--- src/rtl/reg_dump_reader_pkg.sv ---
// reg_dump_reader_pkg: register-file geometry and dump FSM states shared with the register file
package reg_dump_reader_pkg;
   localparam int REG_ADDR_W = 5;
   localparam int REG_DATA_W = 32;
   typedef enum logic [2:0] {IDLE, FETCH, DRAIN0, DRAIN1, DONE} dump_state_e;
endpackage

--- src/rtl/reg_dump_reader.sv ---
// reg_dump_reader: walks a register range through the file's two read ports
// and streams (address, value) beats over a valid/ready interface.
module reg_dump_reader
   import reg_dump_reader_pkg::*;
#(
   parameter int ADDR_W = REG_ADDR_W,
   parameter int DATA_W = REG_DATA_W
) (
   input  logic              clock_in,
   input  logic              reset,
   input  logic              start,
   input  logic              abort,
   input  logic [ADDR_W-1:0] first_reg,
   input  logic [ADDR_W-1:0] last_reg,
   output logic [ADDR_W-1:0] readReg1,
   output logic [ADDR_W-1:0] readReg2,
   input  logic [DATA_W-1:0] readData1,
   input  logic [DATA_W-1:0] readData2,
   output logic              dump_valid,
   input  logic              dump_ready,
   output logic [ADDR_W-1:0] dump_addr,
   output logic [DATA_W-1:0] dump_data,
   output logic              busy,
   output logic              done
);
   dump_state_e r_state, w_next;
   logic [ADDR_W-1:0] r_cur, r_end, w_cur_p1;
   logic [DATA_W-1:0] r_buf0, r_buf1;
   logic r_has2, w_hs;
   assign w_cur_p1 = r_cur + ADDR_W'(1);
   assign w_hs = dump_valid && dump_ready;
   always_ff @(posedge clock_in or negedge reset)
      if (!reset) r_state <= IDLE;
      else r_state <= w_next;
   always_comb begin
      w_next = r_state;
      if (r_state != IDLE && abort) w_next = IDLE;
      else
         case (r_state)
            IDLE:    w_next = start ? FETCH : IDLE;
            FETCH:   w_next = DRAIN0;
            DRAIN0:  w_next = w_hs ? (r_has2 ? DRAIN1 : DONE) : DRAIN0;
            DRAIN1:  w_next = w_hs ? (w_cur_p1 == r_end ? DONE : FETCH) : DRAIN1;
            default: w_next = IDLE;
         endcase
   end
   // Both read ports are sampled only in FETCH; later writes to those registers are not seen.
   always_ff @(posedge clock_in or negedge reset)
      if (!reset) begin
         r_cur  <= '0;
         r_end  <= '0;
         r_buf0 <= '0;
         r_buf1 <= '0;
         r_has2 <= 1'b0;
      end else begin
         if (r_state == IDLE && start) begin
            r_cur <= first_reg;
            r_end <= last_reg;
         end
         if (r_state == FETCH) begin
            r_buf0 <= readData1;
            r_buf1 <= readData2;
            r_has2 <= r_cur != r_end;
         end
         if (r_state == DRAIN1 && w_next == FETCH) r_cur <= r_cur + ADDR_W'(2);
      end
   always_comb begin
      readReg1   = r_state == FETCH ? r_cur : '0;
      readReg2   = r_state == FETCH ? w_cur_p1 : '0;
      dump_valid = r_state == DRAIN0 || r_state == DRAIN1;
      dump_addr  = r_state == DRAIN0 ? r_cur : r_state == DRAIN1 ? w_cur_p1 : '0;
      dump_data  = r_state == DRAIN0 ? r_buf0 : r_state == DRAIN1 ? r_buf1 : '0;
      busy       = r_state != IDLE;
      done       = r_state == DONE;
   end
endmodule

--- config.mk ---
export PLATFORM = asap7
export DESIGN_NAME = reg_dump_reader
export DESIGN_NICKNAME = d
export VERILOG_FILES = /design/src/rtl/reg_dump_reader_pkg.sv /design/src/rtl/reg_dump_reader.sv
export SDC_FILE = /design/constraint.sdc
export NUM_CORES = 1
export LEC_CHECK = 0
export ABC_AREA = 1
export BUFFER_PORTS_ARGS = -buffer_cell BUFx2_ASAP7_75t_R
export CORE_MARGIN = 1
export CORE_UTILIZATION = 44
export CORNER = BC
export DETAILED_ROUTE_END_ITERATION = 12
export PLACE_DENSITY = 0.78
export SYNTH_ARGS = -nofsm -noshare
export SYNTH_HDL_FRONTEND = slang
export SYNTH_SLANG_ARGS = --single-unit
--- constraint.sdc ---
# times in ps, capacitances in fF
create_clock -name clock_in -period 320 [get_ports clock_in]
set_input_delay 96 -clock clock_in [delete_from_list [all_inputs] [get_ports clock_in]]
set_output_delay 96 -clock clock_in [all_outputs]
set_load 1 [all_outputs]
==> results of run 1 <==
-- cell families after synthesis --
| kind of cell | Yosys count |
|---|---|
| AOI/OAI and AO/OA | 124 |
| xor gates and xnor gates | 17 |
| buffers and inverters | 121 |
| DFF | 78 |
| other | 1 |
| and+or+nand+nor | 120 |
-- final cells by class --
cell class,instances,area share
inverter,84,0.0483
tie,78,0.0433
multi-input combinational,262,0.338
tap,86,0.0319
sequential,78,0.376
clock buffer,12,0.0165
clock inverter,4,0.00445
timing repair buffer,144,0.142
-- through the flow --
stage	hold WS [ps]	setup WS, ps	util	total power (µW)	cells
6_report	47.4	5.20	0.571	2120	748
5_1_grt	48.8	1.13	0.571	2190	748
3_5_place_dp	47.0	47.9	0.552	1850	724
3_3_place_gp	47.0	51.8	0.552	1830	724
4_1_cts	47.5	2.12	0.565	2090	742
2_1_floorplan	45.8	55.9	-	1670	538
-- layout by cell type (no fill, tap or decap), drive strengths merged --
cell       count
DFFASRHQN     78
OAI21          6
AND5           1
OA21           2
AO32          36
XOR2          13
AO21          76
TIEHI         78
NAND3          6
AND3          80
XNOR2          4
AOI21          2
AND2           9
OR4            1
NAND2          7
BUF          156
NOR2          17
AOI221         1
INV           88
AO22           1
-- critical path, cell delays in order (launching register included) --
cell and delay, ps:
DFFASRHQNx1 67, NOR2x2 13, BUFx6f 18, BUFx6f 22
AO32x1 28, BUFx2 14
-- flip-flops by register name, summed over array words and instances (netlist names) --
name     count
r_cur        5
r_buf0      32
r_end        5
r_buf1      32
r_has2       1
r_state      3
-- power groups by stage --
| stage | clock network [µW] | registers [µW] | logic, µW |
|---|---|---|---|
| after floorplan | 0 | 685 | 985 |
| after global placement | 0 | 702 | 1130 |
| after detailed placement | 0 | 704 | 1150 |
| after CTS | 240 | 687 | 1160 |
| after global routing | 249 | 688 | 1250 |
| final | 235 | 681 | 1200 |
-- what timing repair did --
action | in CTS | in global routing
cloned | 0 | 1
pin swaps | 0 | 1
endpoints found under the setup margin | 31 | 36
setup buffers | 2 | 5
gates resized for setup | 0 | 1
-- final timing paths --
check | end | cells after the start
hold / removal | r_buf0[17]$_DFFE_PN0P_ | 2
min in group asynchronous | r_buf1[10]$_DFFE_PN0P_ | 1
hold reg to reg | r_buf0[17]$_DFFE_PN0P_ | 2
setup / recovery | dump_data[10] | 5
setup reg to reg | r_cur[4]$_DFFE_PN0P_ | 6
max in group asynchronous | r_buf1[15]$_DFFE_PN0P_ | 2
-- metal layers --
layer  up-vias  track usage  share of wire
M6           0            0              0
M3         442        0.161           0.46
M5           0       0.0334          0.047
M2        2658        0.210           0.37
M1        1863            -              -
M7           -            0              0
M4          78       0.0298           0.12
==> flow_metrics.py, run 1 <==
metrics = {
    "critical_path": {
        "cp-startpoint": "r_state[0]$_DFF_PN0_",
        "critPathCaptureType": "output port",
        "ff2ff_setup_slack_ps": 79,
        "cp.required_ps": 224,
        "crit_arrival_ps": 219,
        "r2r_start": "r_state[1]$_DFF_PN0_",
        "critPathKind": "flip-flop to output port",
        "startpoint_type": "flip-flop",
        "critPathMaxFanout": 34,
    },
    "logic_synthesis": {
        "avgSynthCellArea_um2": 0.136,
        "synthTopCellsByArea": "DFFASRHQNx1, AND3x1, AO21x1",
        "synth_adder_area_share": 0,
        "netlist_instances": 461,
        "synthSimpleGateAreaFrac": 0.180,
        "synth_compound_area_frac": 0.196,
        "synth_warnings": 1,
        "synth_top_area_frac": 0.471,
        "yosysTopAreaCell": "DFFASRHQNx1",
        "ys_seq_area_frac": 0.471,
        "synth-xor-area-share": 0.0441,
        "synth_area_um2": 62.8,
        "yosys-top-cells-count": "DFFASRHQNx1, INVx1, AND3x1",
        "synthArstFlopShare": 1.00,
        "synth_seq_cells": 78,
        "ys_types": 29,
        "ys.flop_type": "DFFASRHQNx1",
        "synth_comb_area_leader": "compound AO/OA/AOI/OAI gates",
    },
    "cts": {
        "cts_made_buffers": 9,
        "clkSinkCount": 78,
        "clk_pin_slew_ps": 18,
        "cts_tree": "built",
        "htreeDepth": 3,
        "clock_latency_ps": 48,
        "cts_hold_buf": 0,
        "root_buffer": "BUFx4",
        "clk_path_buf_depth": 2,
    },
    "cells_and_area": {
        "register_area_um2": 29.6,
        "antenna_cells": 0,
        "fill_cells": 724,
        "drive_gt1_frac": 0.298,
        "area_delta_synth_final_pct": 25.4,
        "nNetsFinal": 736,
        "stdcell_area_um2": 78.7,
        "multi_input_area_um2": 26.6,
    },
    "detailed_routing": {
        "drc_errors": 0,
        "wire_per_inst_um": 1.93,
        "vias": 5041,
        "wl_um": 1450,
        "dr_wl_m3_um": 667,
        "vias_per_cell": 6.74,
        "wl_m4_um": 179,
        "drtIter0Drc": 176,
        "m2Wirelength_um": 530,
        "ant_nets": 0,
        "drt_first_pass_iters": 4,
    },
    "power_and_ir_drop": {
        "vdd_drop_max_v": 0.00806,
        "seqPwrFrac": 0.322,
        "powerDensity_nw_per_um2": 26900,
        "power.share.clock": 0.111,
        "p_int_uw": 1260,
        "p_leak_uw": 0.0379,
        "p_sw_uw": 855,
        "comb_power_share": 0.567,
        "swShare": 0.404,
    },
    "timing": {
        "min_period_over_period": 0.984,
        "maxSlewHeadroom": 0.617,
        "tightest_slew_ps": 123,
        "rsz0062_at_grt": "no",
        "period_minus_slack_ps": 315,
        "drv_slew": 0,
        "setup_viol": 0,
        "hold_viol_final": 0,
        "clock_skew_ps": 3.50,
        "finalSetupTns_ps": 0,
        "fmax_ghz": 3.18,
    },
    "die": {
        "die_area_um2": 194,
        "start_util": 0.455,
        "coreArea_um2": 138,
        "dieHeight_um": 13.9,
        "io_pins": 129,
        "rows": 43,
        "die_w_um": 13.9,
    },
    "global_routing": {
        "grtUsageTotal": 0.0878,
        "grt_max_degree": 76,
        "grt_overflow": 0,
        "grt_pass1_vias": 4458,
        "grt_pass1_wl_um": 2220,
    },
    "hold_path": {
        "hp-start": "r_buf0[17]$_DFFE_PN0P_",
        "holdCritPathClass": "flip-flop to flip-flop",
    },
    "job": {
        "maxCapViolations": 0,
    },
    "status": {
        "outcome": "completed",
    },
    "placed_design": {
        "portBuffers": 128,
        "place_hpwl_um": 1020,
        "place_congestion": 0.552,
        "place_area_um2": 76.1,
    },
}
No activity file was read; power rests on OpenSTA's default activity.
==> inputs of run 2 (changes only) <==
REMOVE_ABC_BUFFERS = 1   (was not set)
==> run 2 against run 1 <==
Compared with the run above: maximum frequency is 0.76% higher; total power is 0.54% lower; critical path type unchanged; sequential share of layout area is 0.20 points higher.
==> flow_metrics.py, run 2 (synthesized netlist as in run 1, its figures left out) <==
metrics = {
    "status": {
        "outcome": "completed",
    },
    "critical_path": {
        "crit_arrival_ps": 216,
        "startpoint_type": "flip-flop",
        "cp.required_ps": 224,
        "critPathKind": "flip-flop to output port",
        "critPathCaptureType": "output port",
        "critPathMaxFanout": 66,
    },
    "detailed_routing": {
        "vias_per_cell": 6.82,
        "ant_nets": 0,
        "wl_um": 1430,
        "drc_errors": 0,
        "drt_first_pass_iters": 3,
        "drtIter0Drc": 161,
        "wire_per_inst_um": 1.92,
        "vias": 5061,
    },
    "timing": {
        "worst_slack_ps": 7.56,
        "period_minus_slack_ps": 312,
        "rsz0062_at_grt": "no",
        "clock_skew_ps": 3.43,
        "tightest_slew_ps": 104,
        "hold_viol_final": 0,
        "min_period_over_period": 0.976,
        "drv_slew": 0,
        "setup_viol": 0,
        "maxSlewHeadroom": 0.674,
        "fmax_ghz": 3.20,
    },
    "cells_and_area": {
        "stdcell_area_um2": 78.3,
        "final_common_cell": "BUFx2",
        "layout.cells.non_filler": 742,
        "drive_gt1_frac": 0.291,
        "reg_top3": "r_buf0 (32), r_buf1 (32)",
        "fin_util": 0.568,
        "nNetsFinal": 730,
        "final_cell_mix": "BUFx2, INVx1, DFFASRHQNx1, TIEHIx1, AND3x1",
        "area_delta_synth_final_pct": 24.7,
        "antenna_cells": 0,
    },
    "cts": {
        "clkSinkCount": 78,
        "clk_pin_slew_ps": 19,
        "clock_latency_ps": 47,
        "root_buffer": "BUFx4",
        "cts_tree": "built",
        "cts_hold_buf": 0,
        "htreeDepth": 3,
        "clk_path_buf_depth": 2,
        "cts_made_buffers": 9,
    },
    "placed_design": {
        "dp_cells": 724,
        "place_area_um2": 76.1,
        "place_hpwl_um": 1020,
        "place_congestion": 0.553,
        "portBuffers": 128,
        "dpl_worst_slack_ps": 52.3,
    },
    "die": {
        "rows": 43,
        "dieHeight_um": 13.9,
        "start_util": 0.455,
        "coreArea_um2": 138,
        "io_pins": 129,
        "die_w_um": 13.9,
        "die_area_um2": 194,
    },
    "power_and_ir_drop": {
        "p_sw_uw": 847,
        "swShare": 0.403,
        "vdd_drop_max_v": 0.00616,
        "p_int_uw": 1260,
        "powerDensity_nw_per_um2": 26900,
        "p_leak_uw": 0.0374,
        "comb_power_share": 0.553,
        "seqPwrFrac": 0.325,
        "power.share.clock": 0.122,
    },
    "global_routing": {
        "grt_pass1_vias": 4634,
        "grtUsageTotal": 0.0881,
        "grt_overflow": 0,
        "grt_pass1_wl_um": 2220,
        "grt_max_degree": 76,
    },
    "hold_path": {
        "holdCritPathClass": "flip-flop to flip-flop",
    },
    "job": {
        "maxCapViolations": 0,
    },
}
## run 2: cell count changes in the layout (fill, tap and decap cells not counted), sizes merged
cell	before	now
AND3	80	79
BUF	156	152
CKINVDC	0	1
INV	88	86
## run 2: area by class of cell
class                   instances  area (µm²)
clock inverters                 3       0.496
fillers                       719        59.6
clock buffers                  13        1.53
flip-flops and latches         78        29.6
inverters                      84        3.82
multi-input cells             261        26.4
repair buffers                139        10.5
tie cells                      78        3.41
well taps                      86        2.51
## run 2: final timing paths
check,slack [ps],end,cells after the start,from
max in group asynchronous,192,r_buf0[17]$_DFFE_PN0P_,2,reset
max reg2reg,80,r_cur[1]$_DFFE_PN0P_,7,r_state[1]$_DFF_PN0_
max,8,dump_data[14],4,r_state[0]$_DFF_PN0_
min in group asynchronous,60,r_buf1[11]$_DFFE_PN0P_,1,reset
min reg2reg,47,r_buf0[25]$_DFFE_PN0P_,2,r_buf0[25]$_DFFE_PN0P_
min,47,r_buf0[25]$_DFFE_PN0P_,2,r_buf0[25]$_DFFE_PN0P_
## run 2: power groups by stage
stage | sequential, µW | clock, µW | combinational (µW)
after floorplan | 731 | 0 | 889
after global placement | 697 | 0 | 1130
after detailed placement | 700 | 0 | 1150
after CTS | 690 | 260 | 1150
after global routing | 692 | 270 | 1210
final | 685 | 256 | 1160
## run 2: what timing repair did
| item | CTS | global route |
|---|---|---|
| endpoints found under the setup margin | 0 | 23 |
| setup buffers | 0 | 2 |
| gates resized for setup | 0 | 1 |
| endpoints found under the hold margin | 0 | 0 |
## run 2: routing by layer
| layer | vias to the layer above | GRT usage | wire, µm |
|---|---|---|---|
| M1 | 1852 | - | - |
| M6 | 0 | 0 | 0 |
| M4 | 75 | 0.0317 | 174 |
| M7 | - | 0 | 0 |
| M2 | 2731 | 0.208 | 536 |
| M5 | 0 | 0.0366 | 76 |
| M3 | 403 | 0.161 | 640 |
## run 2: per-stage QoR
step           setup TNS (ps)  total power (µW)  hold slack, ps
3_5_place_dp                0              1850            47.2
5_1_grt                     0              2170            48.6
3_3_place_gp                0              1830            46.8
4_1_cts                     0              2100            47.5
2_1_floorplan           -8382              1620            45.8
6_report                    0              2100            47.4
## run 2: worst max-delay path: stages (launching register included)
cell         delay (ps)
DFFASRHQNx1          62
NOR2x2               18
BUFx6f               32
AO32x1               33
BUFx2                15
==> inputs of run 3 (changes only) <==
clock period = 400 ps   (was 320 ps; I/O delays follow)
==> run 3 against run 2 <==
Compared with the run above: non-clock buffer count down 5; clock skew up 0.28 ps; first-iteration DRC count up 8.1%; die area unchanged; critical path depth up 1.
==> flow_metrics.py, run 3 (synthesized netlist as in run 1, its figures left out) <==
metrics = {
    "die": {
        "die_w_um": 13.9,
        "coreArea_um2": 138,
        "rows": 43,
        "die_area_um2": 194,
        "dieHeight_um": 13.9,
        "start_util": 0.455,
        "io_pins": 129,
    },
    "power_and_ir_drop": {
        "powerDensity_nw_per_um2": 21500,
        "p_sw_uw": 668,
        "swShare": 0.401,
        "p_leak_uw": 0.0368,
        "p_total_uw": 1670,
        "seqPwrFrac": 0.333,
        "p_int_uw": 998,
        "power.share.clock": 0.120,
        "comb_power_share": 0.547,
        "vdd_drop_max_v": 0.00566,
    },
    "critical_path": {
        "critPathMaxFanout": 37,
        "cp_num_buf_inv": 3,
        "critPathCaptureType": "output port",
        "critPathKind": "flip-flop to output port",
        "cp_slowest_cell": "DFFASRHQNx1",
        "max_stage_delay_ps": 57,
        "ff2ff_setup_slack_ps": 98,
        "crit_arrival_ps": 260,
        "crit_path_cell_trace": "INVx2 > NOR2x2 > BUFx3 > AO32x1 > BUFx2",
        "startpoint_type": "flip-flop",
        "critical-path-top-delay-family": "buffers and inverters",
        "cp_num_cells": 5,
        "cp.required_ps": 280,
        "worstRegToRegCells": 5,
    },
    "placed_design": {
        "place_hpwl_um": 997,
        "place_congestion": 0.559,
        "portBuffers": 128,
        "dpl_worst_slack_ps": 82.5,
    },
    "cts": {
        "cts_hold_buf": 0,
        "clock_latency_ps": 48,
        "cts_tree": "built",
        "post-cts-setup-buffers": 0,
        "clkSinkCount": 78,
        "clk_pin_slew_ps": 19,
        "htreeDepth": 3,
        "clk_path_buf_depth": 2,
        "cts_made_buffers": 9,
        "cts-resized-gates": 0,
        "root_buffer": "BUFx4",
    },
    "cells_and_area": {
        "fill_cells": 695,
        "nNetsFinal": 725,
        "drive_gt1_frac": 0.285,
        "final_common_cell": "BUFx2",
        "fin_util": 0.562,
        "final_cell_mix": "BUFx2, INVx1, DFFASRHQNx1, TIEHIx1, AND3x1",
        "area_delta_synth_final_pct": 23.5,
        "reg_top3": "r_buf0 (32), r_buf1 (32)",
        "antenna_cells": 0,
    },
    "detailed_routing": {
        "drc_errors": 0,
        "wire_per_inst_um": 1.96,
        "vias_per_cell": 6.88,
        "drtIter0Drc": 174,
        "vias": 5062,
        "wl_um": 1440,
        "ant_nets": 0,
        "drt_first_pass_iters": 4,
    },
    "global_routing": {
        "grt_pass1_vias": 4683,
        "grt_max_degree": 76,
        "grtUsageTotal": 0.0899,
        "grt_overflow": 0,
        "grt_pass1_wl_um": 2260,
    },
    "timing": {
        "rsz0062_at_grt": "no",
        "tightest_slew_ps": 152,
        "drv_slew": 0,
        "min_period_over_period": 0.949,
        "maxSlewHeadroom": 0.526,
        "fmax_ghz": 2.63,
        "period_minus_slack_ps": 380,
        "hold_viol_final": 0,
        "worst_slack_ps": 20.4,
        "clock_skew_ps": 3.71,
        "setup_viol": 0,
    },
    "hold_path": {
        "hold_depth": 2,
        "holdCritPathClass": "flip-flop to flip-flop",
    },
    "status": {
        "outcome": "completed",
    },
    "job": {
        "maxCapViolations": 0,
    },
}
## run 3: cell types whose count changed in the layout (fill, tap and decap cells not counted)
cell / previous run / this run
BUFx6f: 4 / 3
BUFx3: 7 / 3
BUFx12: 2 / 1
BUFx8: 0 / 2
CKINVDCx5p33: 1 / 0
BUFx2: 130 / 129
INVx2: 3 / 4
INVx3: 3 / 2
## run 3: metrics by stage
stage	hold slack [ps]	setup TNS, ps	std cells	area, µm²
after global routing	48.6	0	736	77.5
after floorplan	45.8	-2003	501	63.2
final	47.7	0	736	77.5
after CTS	47.8	0	736	77.5
after detailed placement	47.3	0	721	75.8
after global placement	46.9	0	721	75.8
## run 3: worst min-delay path: stages (launching register included)
cell and delay, ps:
DFFASRHQNx1 39, INVx1 7, AO21x1 15
## run 3: power by group through the flow
stage	clock network, µW	registers [µW]	logic, µW
after global placement	0	562	891
after floorplan	0	585	711
after detailed placement	0	564	906
after global routing	211	561	954
after CTS	202	556	911
final	199	555	912
## run 3: metal layers
layer	global-route usage	up-vias	routed length [µm]
M1	-	1839	-
M3	0.164	418	658
M5	0.0377	0	71
M7	0	-	0
M2	0.211	2731	523
M6	0	0	0
M4	0.0327	74	185
## run 3: path summary, 6_finish.rpt
path	start	end
worst max-delay path	r_state[2]$_DFF_PN0_	dump_data[11]
max in group asynchronous	reset	r_buf0[2]$_DFFE_PN0P_
worst min register to register	r_buf0[8]$_DFFE_PN0P_	r_buf0[8]$_DFFE_PN0P_
worst max register to register	r_state[1]$_DFF_PN0_	r_buf1[16]$_DFFE_PN0P_
min in group asynchronous	reset	r_buf1[11]$_DFFE_PN0P_
worst min-delay path	r_buf0[8]$_DFFE_PN0P_	r_buf0[8]$_DFFE_PN0P_
## run 3: area by class of cell
cell class | count | area (µm²) | share of cell area
well taps | 86 | 2.51 | 0.0324
multi-input cells | 261 | 26.4 | 0.341
repair buffers | 134 | 10.0 | 0.129
clock inverters | 2 | 0.175 | 0.00226
flip-flops and latches | 78 | 29.6 | 0.381
inverters | 84 | 3.81 | 0.0491
tie cells | 78 | 3.41 | 0.0440
clock buffers | 13 | 1.57 | 0.0203
